--- src/rtl/fm0_backscatter_encoder.sv ---
// FM0 backscatter encoder: preamble, data symbols, then a dummy '1' symbol.
// One output level per clock; each half-symbol lasts HALF_PERIOD clocks.
module fm0_backscatter_encoder #(
   parameter int                      HALF_PERIOD   = 4,
   parameter int                      PREAMBLE_LEN  = 12,
   parameter logic [PREAMBLE_LEN-1:0] PREAMBLE_BITS = 12'b110100100011,
   parameter logic                    IDLE_LEVEL    = 1'b0,
   parameter int                      CNT_WIDTH     = 8
) (
   input  logic clk,
   input  logic rst,
   input  logic start,
   input  logic bit_in,
   input  logic bit_valid,
   input  logic bit_last,
   output logic bit_ready,
   output logic tx_out,
   output logic tx_active,
   output logic sym_strobe,
   output logic done,
   output logic underrun
);

   localparam int IDXW = (PREAMBLE_LEN > 1) ? $clog2(PREAMBLE_LEN) : 1;
   localparam logic [CNT_WIDTH-1:0] HLAST = CNT_WIDTH'(HALF_PERIOD - 1);
   localparam logic [IDXW-1:0]      ILAST = IDXW'(PREAMBLE_LEN - 1);

   typedef enum logic [1:0] {S_IDLE, S_PRE, S_DATA, S_DUMMY} state_t;

   state_t               state, state_n;
   logic [CNT_WIDTH-1:0] hcnt, hcnt_n;
   logic [IDXW-1:0]      idx, idx_n;
   logic                 half, half_n;
   logic                 sym_lvl, sym_lvl_n;     // first-half level of the current symbol
   logic                 cur_bit, cur_bit_n;
   logic                 cur_last, cur_last_n;
   logic                 aborted, aborted_n;     // frame ended by underrun: no done pulse
   logic                 done_q, done_n;
   logic                 und_q, und_n;
   logic                 hwrap, pre_end, sym_end, in_sym, lvl;

   assign in_sym  = (state == S_DATA) || (state == S_DUMMY);
   assign hwrap   = (hcnt == HLAST);
   assign pre_end = (state == S_PRE) && hwrap && (idx == ILAST);
   assign sym_end = in_sym && hwrap && half;

   // Level of the current clock; second half of a data '0' inverts mid-symbol.
   always_comb begin
      lvl = IDLE_LEVEL;
      case (state)
         S_PRE:   lvl = PREAMBLE_BITS[ILAST - idx];
         S_DATA:  lvl = (half && !cur_bit) ? ~sym_lvl : sym_lvl;
         S_DUMMY: lvl = sym_lvl;
         default: lvl = IDLE_LEVEL;
      endcase
   end

   assign tx_out     = lvl;
   assign tx_active  = (state != S_IDLE);
   assign bit_ready  = pre_end || ((state == S_DATA) && sym_end && !cur_last);
   assign sym_strobe = in_sym && !half && (hcnt == '0);
   assign done       = done_q;
   assign underrun   = und_q;

   // Next-state, counters and symbol loading.
   always_comb begin
      state_n    = state;
      hcnt_n     = hcnt;
      idx_n      = idx;
      half_n     = half;
      sym_lvl_n  = sym_lvl;
      cur_bit_n  = cur_bit;
      cur_last_n = cur_last;
      aborted_n  = aborted;
      done_n     = 1'b0;
      und_n      = 1'b0;
      if (state != S_IDLE) begin
         hcnt_n = hwrap ? '0 : hcnt + CNT_WIDTH'(1);
         if (hwrap) begin
            idx_n  = idx + IDXW'(1);
            half_n = ~half;
         end
      end
      case (state)
         S_IDLE: begin
            // done_q marks the cycle right after a frame; a start there is dropped
            if (start && !done_q) begin
               state_n   = S_PRE;
               hcnt_n    = '0;
               idx_n     = '0;
               aborted_n = 1'b0;
            end
         end
         S_PRE, S_DATA: begin
            if (bit_ready) begin
               // every symbol opens with a boundary inversion
               half_n    = 1'b0;
               sym_lvl_n = ~lvl;
               if (bit_valid) begin
                  state_n    = S_DATA;
                  cur_bit_n  = bit_in;
                  cur_last_n = bit_last;
               end else begin
                  state_n   = S_DUMMY;
                  und_n     = 1'b1;
                  aborted_n = 1'b1;
               end
            end else if (sym_end) begin
               state_n   = S_DUMMY;
               half_n    = 1'b0;
               sym_lvl_n = ~lvl;
            end
         end
         S_DUMMY: begin
            if (sym_end) begin
               state_n = S_IDLE;
               done_n  = ~aborted;
            end
         end
         default: state_n = S_IDLE;
      endcase
   end

   // State and datapath registers.
   always_ff @(posedge clk or posedge rst) begin
      if (rst) begin
         state    <= S_IDLE;
         hcnt     <= '0;
         idx      <= '0;
         half     <= 1'b0;
         sym_lvl  <= 1'b0;
         cur_bit  <= 1'b0;
         cur_last <= 1'b0;
         aborted  <= 1'b0;
         done_q   <= 1'b0;
         und_q    <= 1'b0;
      end else begin
         state    <= state_n;
         hcnt     <= hcnt_n;
         idx      <= idx_n;
         half     <= half_n;
         sym_lvl  <= sym_lvl_n;
         cur_bit  <= cur_bit_n;
         cur_last <= cur_last_n;
         aborted  <= aborted_n;
         done_q   <= done_n;
         und_q    <= und_n;
      end
   end

endmodule

--- config.mk ---
export PLATFORM = asap7
export DESIGN_NAME = fm0_backscatter_encoder
export DESIGN_NICKNAME = d
export VERILOG_FILES = /design/src/rtl/fm0_backscatter_encoder.sv
export SDC_FILE = /design/constraint.sdc
export NUM_CORES = 1
export LEC_CHECK = 0
export BUFFER_PORTS_ARGS = -buffer_cell BUFx2_ASAP7_75t_R
export CAP_MARGIN = 25
export CORE_UTILIZATION = 50
export CORNER = TC
export DETAILED_ROUTE_END_ITERATION = 7
export GPL_TIMING_DRIVEN = 0
export PLACE_DENSITY = 0.73
export SYNTH_ARGS = -nofsm -noshare
export SYNTH_HDL_FRONTEND = slang
export SYNTH_SLANG_ARGS = --single-unit
--- constraint.sdc ---
# times in ps, capacitances in fF
create_clock -name clk -period 292 [get_ports clk]
set_input_delay 29.2 -clock clk [delete_from_list [all_inputs] [get_ports clk]]
set_output_delay 29.2 -clock clk [all_outputs]
set_load 1 [all_outputs]
After elaboration in Yosys (flattened, before gate mapping)
Memories as Yosys holds them, arrays and structs flattened.
Index checks and enable logic that the tools add are counted.
- flip-flop bits (word level): 21
- bits in read-only memories: 16
- output and inout port bits: 6
- logic and storage cells: 88
- memories kept: 1
- memory list (memory ; depth ; width ; read ports ; clocked after memory_dff ; write ports ; RTL line ; RTL):
    (no name shown) ; 16 ; 1 ; 1 ; 0 ; 0 ; 51 ; S_PRE: lvl = PREAMBLE_BITS[ILAST - idx];
- add/sub/neg operators: 3
- magnitude comparators: 1
- eq/ne operators: 10
- multiplexer cells: 33
- bitwise gates (word level): 4
- reductions and logical operators: 26
- operator list (kind ; number):
    8-bit 2-to-1 mux ; 4
    1-bit 2-to-1 mux ; 18
    4-bit 2-to-1 mux ; 4
    1-bit logical AND ; 10
    8-bit by 1-bit adder with 8-bit output (second input constant) ; 1
    8-bit by 2-bit equality test with 1-bit output (second input constant) ; 1
    8-bit logical NOT ; 1
    2-bit 2-to-1 mux ; 4
    2-bit != test (second input constant) ; 4
    2-bit one-hot mux with 3 select lines ; 1
    3-bit AND reduction ; 2
    2-bit nonzero test ; 3
    4-bit by 5-bit less-than comparator with 1-bit output (second input constant) ; 1
    4-bit by 1-bit adder with 4-bit output (second input constant) ; 1
    2-bit equality test (second input constant) ; 2
    4-bit equality test (second input constant) ; 1
    1-bit logical NOT ; 4
    1-bit NOT ; 4
    4-bit AND reduction ; 1
    4-bit subtractor (first input constant) ; 1
    3-bit != test (second input constant) ; 1
    1-bit one-hot mux with 3 select lines ; 1
    2-bit by 1-bit equality test with 1-bit output (second input constant) ; 1
    2-bit logical NOT ; 1
    other kinds (4) ; 5

Longest topological paths before layout
Gate-level depths: netlist of the first run.
- word-level depth: 9
- gate-level depth with buffers: 7
- mapped depth without buffers: 5

Least setup slack after synthesis of the first run
No wires, ideal clock.
- kind: reg-to-reg
- from: reg state[0]
- to: reg hcnt[7]
- arrival: 263.1 ps
- data required time: 273.5 ps
- path slack: 10.4 ps
- stages on the path, launching flop included: 7
- path through: DFFASRHQNx1 -> BUFx6f -> AO21x1 -> OR4x2 -> OR4x1 -> XOR2x2 -> AND2x4
- longest elaborated chain between the ends: 4
- elaborated cells on any way between the ends: 5
- those cells by class: mux (3); reduce/logical (2)
- ends and longest elaborated chain (element ; RTL line ; RTL):
    from (decl) ; 30 ; state_t state, state_n;
    from (signal assigned) ; 138 ; state <= state_n;
    2-bit nonzero test ; 77 ; if (state != S_IDLE) begin
    8-bit 2-to-1 mux ; 77 ;
    8-bit 2-to-1 mux ; 87 ; if (start && !done_q) begin
    8-bit 2-to-1 mux (*) ; 84 ; case (state)
    net hcnt_n[7] ; 31 ; logic [CNT_WIDTH-1:0] hcnt, hcnt_n;
    to (signal assigned) ; 139 ; hcnt <= hcnt_n;
    to (decl) ; 31 ;
The timed path passes the listed nets; every way through them passes the cells marked *.
A chain may end at the register's enable or synchronous reset.

Worst setup path in the final report of the first run
Same ends and word-level chain as after synthesis.

==> reports/metrics.cfg, run 1 <==
[timing]
timing.final.ws_setup_ps = 4.41
fin_crit_ps = 288
slew_headroom = 0.453
max_freq_ghz = 3.48
hold_violations = 0
rsz0062_at_grt = true
tightest_slew_ps = 175
setup_viol_count_final = 0
slew_violations = 0
fin_hold_ws_ps = 2.06
skew_ps = 3.89
fin_crit_sh = 0.985

[placement]
port-buffer-count = 11
dp_slack_ps = 1.03
hpwl_um = 227
gp_congestion = 0.478
place_inst = 202

[final_layout]
area_growth_pct = 25.3
seqCellArea_sq_um = 7.96
fin_util = 0.669
multi_input_area_sq_um = 8.63
n_antenna_cell = 0
fill_cells = 196
drive_gt1_frac = 0.363
layout_common_cells = DFFASRHQNx1, TIEHIx1, INVx1
instances_no_fill = 221
finalNetCount = 186

[drt]
viasPerCell = 5.90
route.detailed.drc = 0
detail_route.iter0.violations = 17
drt_wl_total_um = 315
routedWlPerCell_um = 1.43
via_count = 1305
dr.pass1.iters = 3
final_antenna_net_count = 0

[worst_setup_path]
worst_setup_path_start_kind = flop
cp_max_fo = 6
cp.arrival_ps = 319
cp-end-kind = flop
crit_type = flop to flop
required_ps = 323

[logic_synthesis]
syn_area_sq_um = 18.0
ys_seq_elements = 21
syn_inst = 129
synth_cell_types = 27
syn_avg_cell_area_sq_um = 0.139
ys_warn_count = 1
yosysSeqAreaShare = 0.442

[floorplanning]
ios = 12
core_area_sq_um = 33.7
start_util = 0.534
die-area_sq_um = 64.0
die_w_um = 8.00
num_rows = 21
die_h_um = 8.00

[pwr]
finalPower_w = 0.000334
p_comb_frac = 0.558
intPower_w = 0.000204
clockPowerShare = 0.117
ir_drop_v = 0.00370
p_seq_frac = 0.325
switching_share = 0.389
power_density_mw_per_mm2 = 14800
p_sw_w = 0.000130
p_leak_nw = 18.2

[global_route]
grt_use_m2 = 0.143
grt-ovfl-total = 0
grt_pass1_wl_um = 538
gr-usage-all-layers = 0.0630
grt_pass1_vias = 1247
grt-busiest-layer = M2
use_m3 = 0.132
grt_start_max_net_pins = 22
grt_util_m4 = 0.0151

[cts]
root_buffer = BUFx2
cts_tree = done
cts.reportedPaths.clkPinSlew_ps = 35
cts_buffers = 3
cts_num_sinks = 21
worstSkewPairLatency_ps = 47
clockBufferDepth = 2
cts_htree_levels = 1

[hold_path]
hold_path.class = input pin to flop

[flow_run]
max-cap-violations = 0

[run_status]
status = complete, no violations

-- logic make-up (layout without fill, tap and decap cells) --
family | count (synthesis) | count (layout) | share of synthesized area
AND/OR/NAND/NOR | 48 | 48 | 0.263
AO/OA/AOI/OAI | 32 | 32 | 0.180
buffers and inverters | 23 | 53 | 0.0770
flip-flops | 21 | 21 | 0.442
XOR/XNOR | 4 | 4 | 0.0357
other | 1 | 21 | 0.00243
-- state kept, by name (all words and copies together) (netlist names) --
register  count
aborted       1
cur_bit       1
cur_last      1
done          1
half          1
hcnt          8
idx           4
state         2
sym_lvl       1
underrun      1
-- layer usage --
layer / wire length, um / share of wire / vias to the layer above
M2: 124 / 0.39 / 711
M4: 23 / 0.073 / 9
M1: - / - / 519
M6: 0 / 0 / 0
M5: 5 / 0.016 / 0
M3: 161 / 0.51 / 66
M7: 0 / 0 / -
-- final timing paths --
path | start | to | cells after the start | slack (ps)
hold / removal | bit_valid | underrun | 3 | 2
hold reg to reg | aborted | done | 1 | 65
setup / recovery | state[0] | hcnt[7] | 6 | 4
max in group asynchronous | rst | hcnt[0] | 2 | 242
setup reg to reg | state[0] | hcnt[7] | 6 | 4
min in group asynchronous | rst | idx[1] | 2 | 20
-- metrics by stage --
| step | TNS (ps) | cell area, sq um |
|---|---|---|
| final | 0 | 22.5 |
| after global placement | 0 | 20.9 |
| after detailed placement | 0 | 20.9 |
| after floorplan | 0 | 18.9 |
| after CTS | -0.275 | 22.4 |
| after global routing | -2.65 | 22.5 |
-- Yosys cell counts (all sizes together) --
cell type  count  area share
OA211          3       0.019
OA21           7       0.040
AND3           6       0.029
AO22           1      0.0073
AO32           1      0.0065
AOI211         1      0.0097
TIEHI          1      0.0024
AND5           3       0.019
OR3            4       0.019
INV           19       0.046
NAND3          1      0.0089
BUF            4       0.031
NAND2          6       0.029
NOR3           1      0.0089
DFFASRHQN     21        0.44
OAI21          3       0.019
AO21          16       0.078
AND2          10       0.055
XNOR2          3       0.027
AND4           5       0.030
NOR2           8       0.039
OR4            4       0.024
XOR2           1      0.0089
-- critical path: stages, from the launching register on --
cell and delay (ps):
DFFASRHQNx1 72, BUFx6f 27, AO21x1 26, OR4x2 48, OR4x1 44, XOR2x2 37
AND2x4 18
-- layout make-up --
| type | count | share of cell area |
|---|---|---|
| inverters | 19 | 0.0382 |
| repair buffers | 27 | 0.0996 |
| tie cells | 21 | 0.0408 |
| multi-input cells | 84 | 0.383 |
| plain buffers | 3 | 0.0181 |
| flip-flops and latches | 21 | 0.353 |
| well taps | 42 | 0.0543 |
| clock buffers | 4 | 0.0129 |
-- power groups by stage --
stage               Sequential (W)  Combinational (W)   Clock, W
floorplan                 0.000112           0.000131          0
global placement          0.000115           0.000147          0
detailed placement        0.000116           0.000149          0
CTS                       0.000108           0.000174  0.0000398
global route              0.000110           0.000195  0.0000425
finish                    0.000109           0.000186  0.0000390
-- timing repair --
action | CTS | global route
setup endpoints to repair | 4 | 3
setup buffers | 11 | 3
hold buffers | 2 | 0
resized for setup | 4 | 1
hold endpoints to repair | 2 | 0
pin swaps | 3 | 4
Note: power is estimated with default switching activity, not from simulation.
==> run 2: changes to the inputs <==
Settings changed: ABC_AREA set to 1.
==> run 2 against run 1 <==
  * Non-clock buffer count up 4
  * Clock-buffer cell count unchanged
  * Sequential cell count unchanged
  * Critical path type is now flop to output pin
  * Critical endpoint is now tx_out
  * Highest routed layer unchanged
==> reports/metrics.cfg, run 2 <==
[run_status]
status = complete, no violations

[placement]
port-buffer-count = 11
dpl_cell_area_sq_um = 23.8
hpwl_um = 255
place_inst = 228
gp_congestion = 0.511

[global_route]
grt_start_max_net_pins = 22
grt_pass1_vias = 1365
grt-ovfl-total = 0
gr-usage-all-layers = 0.0645
grt_pass1_wl_um = 582

[final_layout]
drive_gt1_frac = 0.348
layout_commonest_cell = INVx1
instances_no_fill = 253
area_growth_pct = 24.9
finalNetCount = 214
largest_reg_flops = 8
layout_common_cells = INVx1, DFFASRHQNx1, TIEHIx1
reg_top3 = hcnt: 8 flops, idx: 4 flops, state: 2 flops
top_register = hcnt
fin_util = 0.655
post-route-cell-area_sq_um = 25.9
n_antenna_cell = 0

[worst_setup_path]
cpMostUsedCell = INVx1
cp.arrival_ps = 255
worst_setup_path_start_kind = flop
r2r_slack_ps = 28
cp_top_family = buffers and inverters
crit_chain = BUFx3 > XNOR2x2 > INVx1 > NAND2x1 > AOI21x1 > NOR2x1 > INVx1 > BUFx2
cpMaxStageDelayCell = DFFASRHQNx1
rr_endpoint = state[0]
cp_max_fo = 2
required_ps = 263
cp-end-kind = output pin
ff2ff_path_depth = 8
worst-path-stages = 8
reg2reg_from = state[1]
crit_buf_inv = 4
max_stage_delay_ps = 65
crit_type = flop to output pin
cp-startpoint = idx[2]

[logic_synthesis]
yosysSeqAreaShare = 0.384
synthFlopType = DFFASRHQNx1
synth.most_common_cell = INVx1
yosysTopAreaCell = DFFASRHQNx1
synth_common_cells = INVx1, DFFASRHQNx1, NOR2x1
syn_inst = 151
async_flop_share = 1.00
syn_avg_cell_area_sq_um = 0.137
synth_top_area_frac = 0.384
ys_warn_count = 1
yosys-top-cells-area = DFFASRHQNx1, NOR2x1, AOI21x1
syn_area_sq_um = 20.7
ys_seq_elements = 21
synth_cell_types = 28

[hold_path]
hold_depth = 3
hold_path_startpoint = bit_valid
hold_path.class = input pin to flop
min_to = underrun

[drt]
drt_wl_total_um = 339
routedWlPerCell_um = 1.34
via_count = 1366
viasPerCell = 5.40
detail_route.iter0.violations = 13
final_antenna_net_count = 0
route.detailed.drc = 0
dr.pass1.iters = 2

[timing]
hold_violations = 0
fin_crit_ps = 284
slew_headroom = 0.441
skew_ps = 4.46
setup_viol_count_final = 0
max_freq_ghz = 3.52
slew_violations = 0
fin_crit_sh = 0.973
tightest_slew_ps = 179
fin_hold_ws_ps = 6.32

[cts]
root_buffer = BUFx2
cts_htree_levels = 1
cts_buffers = 3
cts.reportedPaths.clkPinSlew_ps = 36
clockBufferDepth = 2
cts_tree = done
cts_num_sinks = 21
worstSkewPairLatency_ps = 47

[flow_run]
max-cap-violations = 0

[pwr]
power_density_mw_per_mm2 = 4110
p_leak_nw = 24.1
ir_drop_v = 0.00162

[floorplanning]
die-area_sq_um = 71.3
start_util = 0.524
core_area_sq_um = 39.6
ios = 12
num_rows = 23
die_h_um = 8.44
die_w_um = 8.44

## run 2: cell types whose count changed after synthesis, moves of 5 or more
cell     previous run  this run
AND3x1              6         1
INVx2               0         5
NOR2x1              8        18
NAND3x1             1         8
NAND2x2             0         6
NAND2x1             6        15
AOI21x1             0        12
INVx1              19        24
AO21x1             16         4
## run 2: metal layers
layer,track usage,routed length [um],up-vias
M7,0,0,-
M6,0,0,0
M5,0.0195,7,0
M4,0.0174,23,10
M3,0.138,175,46
M2,0.138,133,751
M1,-,-,559
## run 2: worst max path at each step
stage / to / slack (ps)
floorplan: state[1] / 47
global placement: bit_ready / 29
finish: tx_out / 8
detailed placement: sym_lvl / 27
global route: tx_out / -0.3
CTS: bit_ready / 1
## run 2: final cells by class
| class | instances | area [sq um] |
|---|---|---|
| plain buffers | 2 | 0.292 |
| tie cells | 21 | 0.919 |
| multi-input cells | 96 | 11.0 |
| flip-flops and latches | 21 | 7.96 |
| clock buffers | 4 | 0.292 |
| repair buffers | 32 | 2.60 |
| inverters | 31 | 1.56 |
| well taps | 46 | 1.34 |
| fillers | 213 | 13.6 |
## run 2: cell families (layout without fill, tap and decap cells)
family / after synthesis / in the layout / synth area share
simple gates: 63 / 63 / 0.337
buf+inv: 33 / 69 / 0.0885
compound gates: 28 / 28 / 0.150
flops: 21 / 21 / 0.384
xor+xnor: 5 / 5 / 0.0387
other cells: 1 / 21 / 0.00211
## run 2: where the power goes
part           internal, W  switching (W)   total [W]
logic           0.00000149     0.00000451  0.00000601
registers        0.0000610              0   0.0000610
clock network    0.0000140      0.0000256   0.0000396
## run 2: what timing repair did
item / in CTS / in global routing
endpoints found under the setup margin: 2 / 2
gates resized for setup: 0 / 2
pin swaps: 2 / 2
hold endpoints to repair: 3 / 0
hold buffers: 3 / 0
setup buffers: 11 / 7
## run 2: tightest hold or removal path, cell delays in order
cell	delay, ps
BUFx2	13
BUFx2	19
NOR2x1	11
## run 2: stage by stage
step	setup TNS (ps)	worst slack, ps	power, W
2_1_floorplan	0	46.7	0.0000667
3_3_place_gp	0	28.7	0.0000685
3_5_place_dp	0	27.2	0.0000685
4_1_cts	0	1.32	0.000108
5_1_grt	-0.275	-0.275	0.000110
6_report	0	7.89	0.000107
==> run 3: changes to the inputs <==
==> constraint.sdc (replaced) <==
# times in ps, capacitances in fF
create_clock -name clk -period 292 [get_ports clk]
set_input_delay 43.8 -clock clk [delete_from_list [all_inputs] [get_ports clk]]
set_output_delay 43.8 -clock clk [all_outputs]
set_load 1 [all_outputs]
==> run 3 against run 2 <==
  * First-iteration DRC count shrank 31%
  * Via count grew 1.2%
  * Sequential cell count is the same
  * Sequential power is essentially flat
  * Critical endpoint unchanged
  * The flow now finishes with violations (negative setup slack)
  * Largest power group unchanged
  * Register-to-register slack lost 3 ps
  * Non-clock buffer count shrank 3
  * Hold slack lost 1.4 ps
  * Clock power grew 1%
  * Design area shrank 0.22%
==> reports/metrics.cfg, run 3 (same netlist as run 2, synthesis figures left out) <==
[final_layout]
reg_top3 = hcnt: 8 flops, idx: 4 flops, state: 2 flops
seqCellArea_sq_um = 7.96
n_antenna_cell = 0
largest_reg_flops = 8
fin_util = 0.654
top_register = hcnt
area_growth_pct = 24.7
finalNetCount = 211
drive_gt1_frac = 0.348
post-route-cell-area_sq_um = 25.9
fill_cells = 208
layout_common_cells = INVx1, DFFASRHQNx1, TIEHIx1
instances_no_fill = 250
multi_input_area_sq_um = 11.0
layout_commonest_cell = INVx1

[run_status]
violations = negative setup slack
status = complete, but fails checks

[cts]
root_buffer = BUFx2
cts_htree_levels = 1
cts_num_sinks = 21
cts_tree = done
clockBufferDepth = 2
worstSkewPairLatency_ps = 48
cts_buffers = 3
cts.reportedPaths.clkPinSlew_ps = 36
hold_buffers = 0

[drt]
wl_m2_um = 131
dr_wl_m3_um = 177
detail_route.iter0.violations = 9
drt_wl_total_um = 340
viasPerCell = 5.53
routedWlPerCell_um = 1.36
final_antenna_net_count = 0
route.detailed.drc = 0
via_count = 1382
m4_length_um = 24
dr.pass1.iters = 2

[floorplanning]
core_area_sq_um = 39.6
die_h_um = 8.44
die_w_um = 8.44
ios = 12
num_rows = 23
start_util = 0.524
die-area_sq_um = 71.3

[timing]
hold_violations = 0
tightest_slew_ps = 179
fin_hold_ws_ps = 4.93
fin_crit_sh = 1.01
skew_ps = 4.29
setup_viol_count_final = 1
rsz0062_at_grt = true
slew_headroom = 0.441
timing.final.ws_setup_ps = -2.53
tns_ps = -2.53
max_freq_ghz = 3.40
slew_violations = 0
fin_crit_ps = 295

[pwr]
power_density_mw_per_mm2 = 4110
ir_drop_v = 0.00168
p_leak_nw = 24.4

[worst_setup_path]
worst_setup_path_start_kind = flop
required_ps = 248
r2r_slack_ps = 24
cp-end-kind = output pin
ff2ff_path_depth = 9
rr_endpoint = state[0]
cp.arrival_ps = 251
crit_type = flop to output pin
cp_max_fo = 2
reg2reg_from = state[0]

[placement]
hpwl_um = 255
place_inst = 228
gp_congestion = 0.511
dpl_cell_area_sq_um = 23.8
port-buffer-count = 11

[hold_path]
min_to = underrun
hold_path_startpoint = bit_valid
hold_depth = 2
hold_path.class = input pin to flop

[flow_run]
max-cap-violations = 0

[global_route]
gr-usage-all-layers = 0.0669
grt-ovfl-total = 0
grt_pass1_wl_um = 600
grt_start_max_net_pins = 22
grt_pass1_vias = 1383

[run 3: per-layer routing]
metal	share of wire	vias to the layer above	global-route usage
M4	0.071	10	0.0162
M6	0	0	0
M5	0.018	0	0.0195
M7	0	-	0
M3	0.52	56	0.147
M1	-	553	-
M2	0.39	763	0.142
[run 3: what timing repair did]
item,4_1_cts,5_1_grt
resized for setup,5,2
pin swaps,6,4
setup buffers,16,2
endpoints found under the setup margin,2,2
[run 3: worst max path at each step]
stage | end | from | slack (ps)
floorplan | state[1] | state[1] | 47
global placement | bit_ready | state[1] | 14
detailed placement | bit_ready | state[1] | 14
CTS | tx_out | idx[2] | -2
global route | tx_out | idx[2] | -9
finish | tx_out | idx[2] | -3
[run 3: cell type report]
| class | count | area share |
|---|---|---|
| Multi-Input combinational cell | 96 | 0.426 |
| Inverter | 31 | 0.0609 |
| Timing Repair Buffer | 29 | 0.0953 |
| Sequential cell | 21 | 0.308 |
| Tie cell | 21 | 0.0355 |
| Buffer | 2 | 0.0113 |
| Tap cell | 46 | 0.0519 |
| Clock buffer | 4 | 0.0113 |
[run 3: stage by stage]
step | setup slack [ps] | power (W)
finish | -2.53 | 0.000106
global route | -9.43 | 0.000109
CTS | -1.93 | 0.000107
detailed placement | 14.1 | 0.0000685
global placement | 14.1 | 0.0000685
floorplan | 46.7 | 0.0000667
[run 3: worst max-delay path, stage by stage, from the launching register on]
cell,delay [ps]
DFFASRHQNx1,65
BUFx3,22
XNOR2x2,39
INVx2,9
NAND2x1,9
AOI21x1,14
NOR2x1,11
INVx1,14
BUFx3,19
[run 3: report_power, final]
part,total (W),leakage (nW),internal (W),switching [W]
sequential,0.0000610,3.78,0.0000610,0
clock,0.0000400,0.273,0.0000140,0.0000260
combinational,0.00000536,20.4,0.000000982,0.00000436
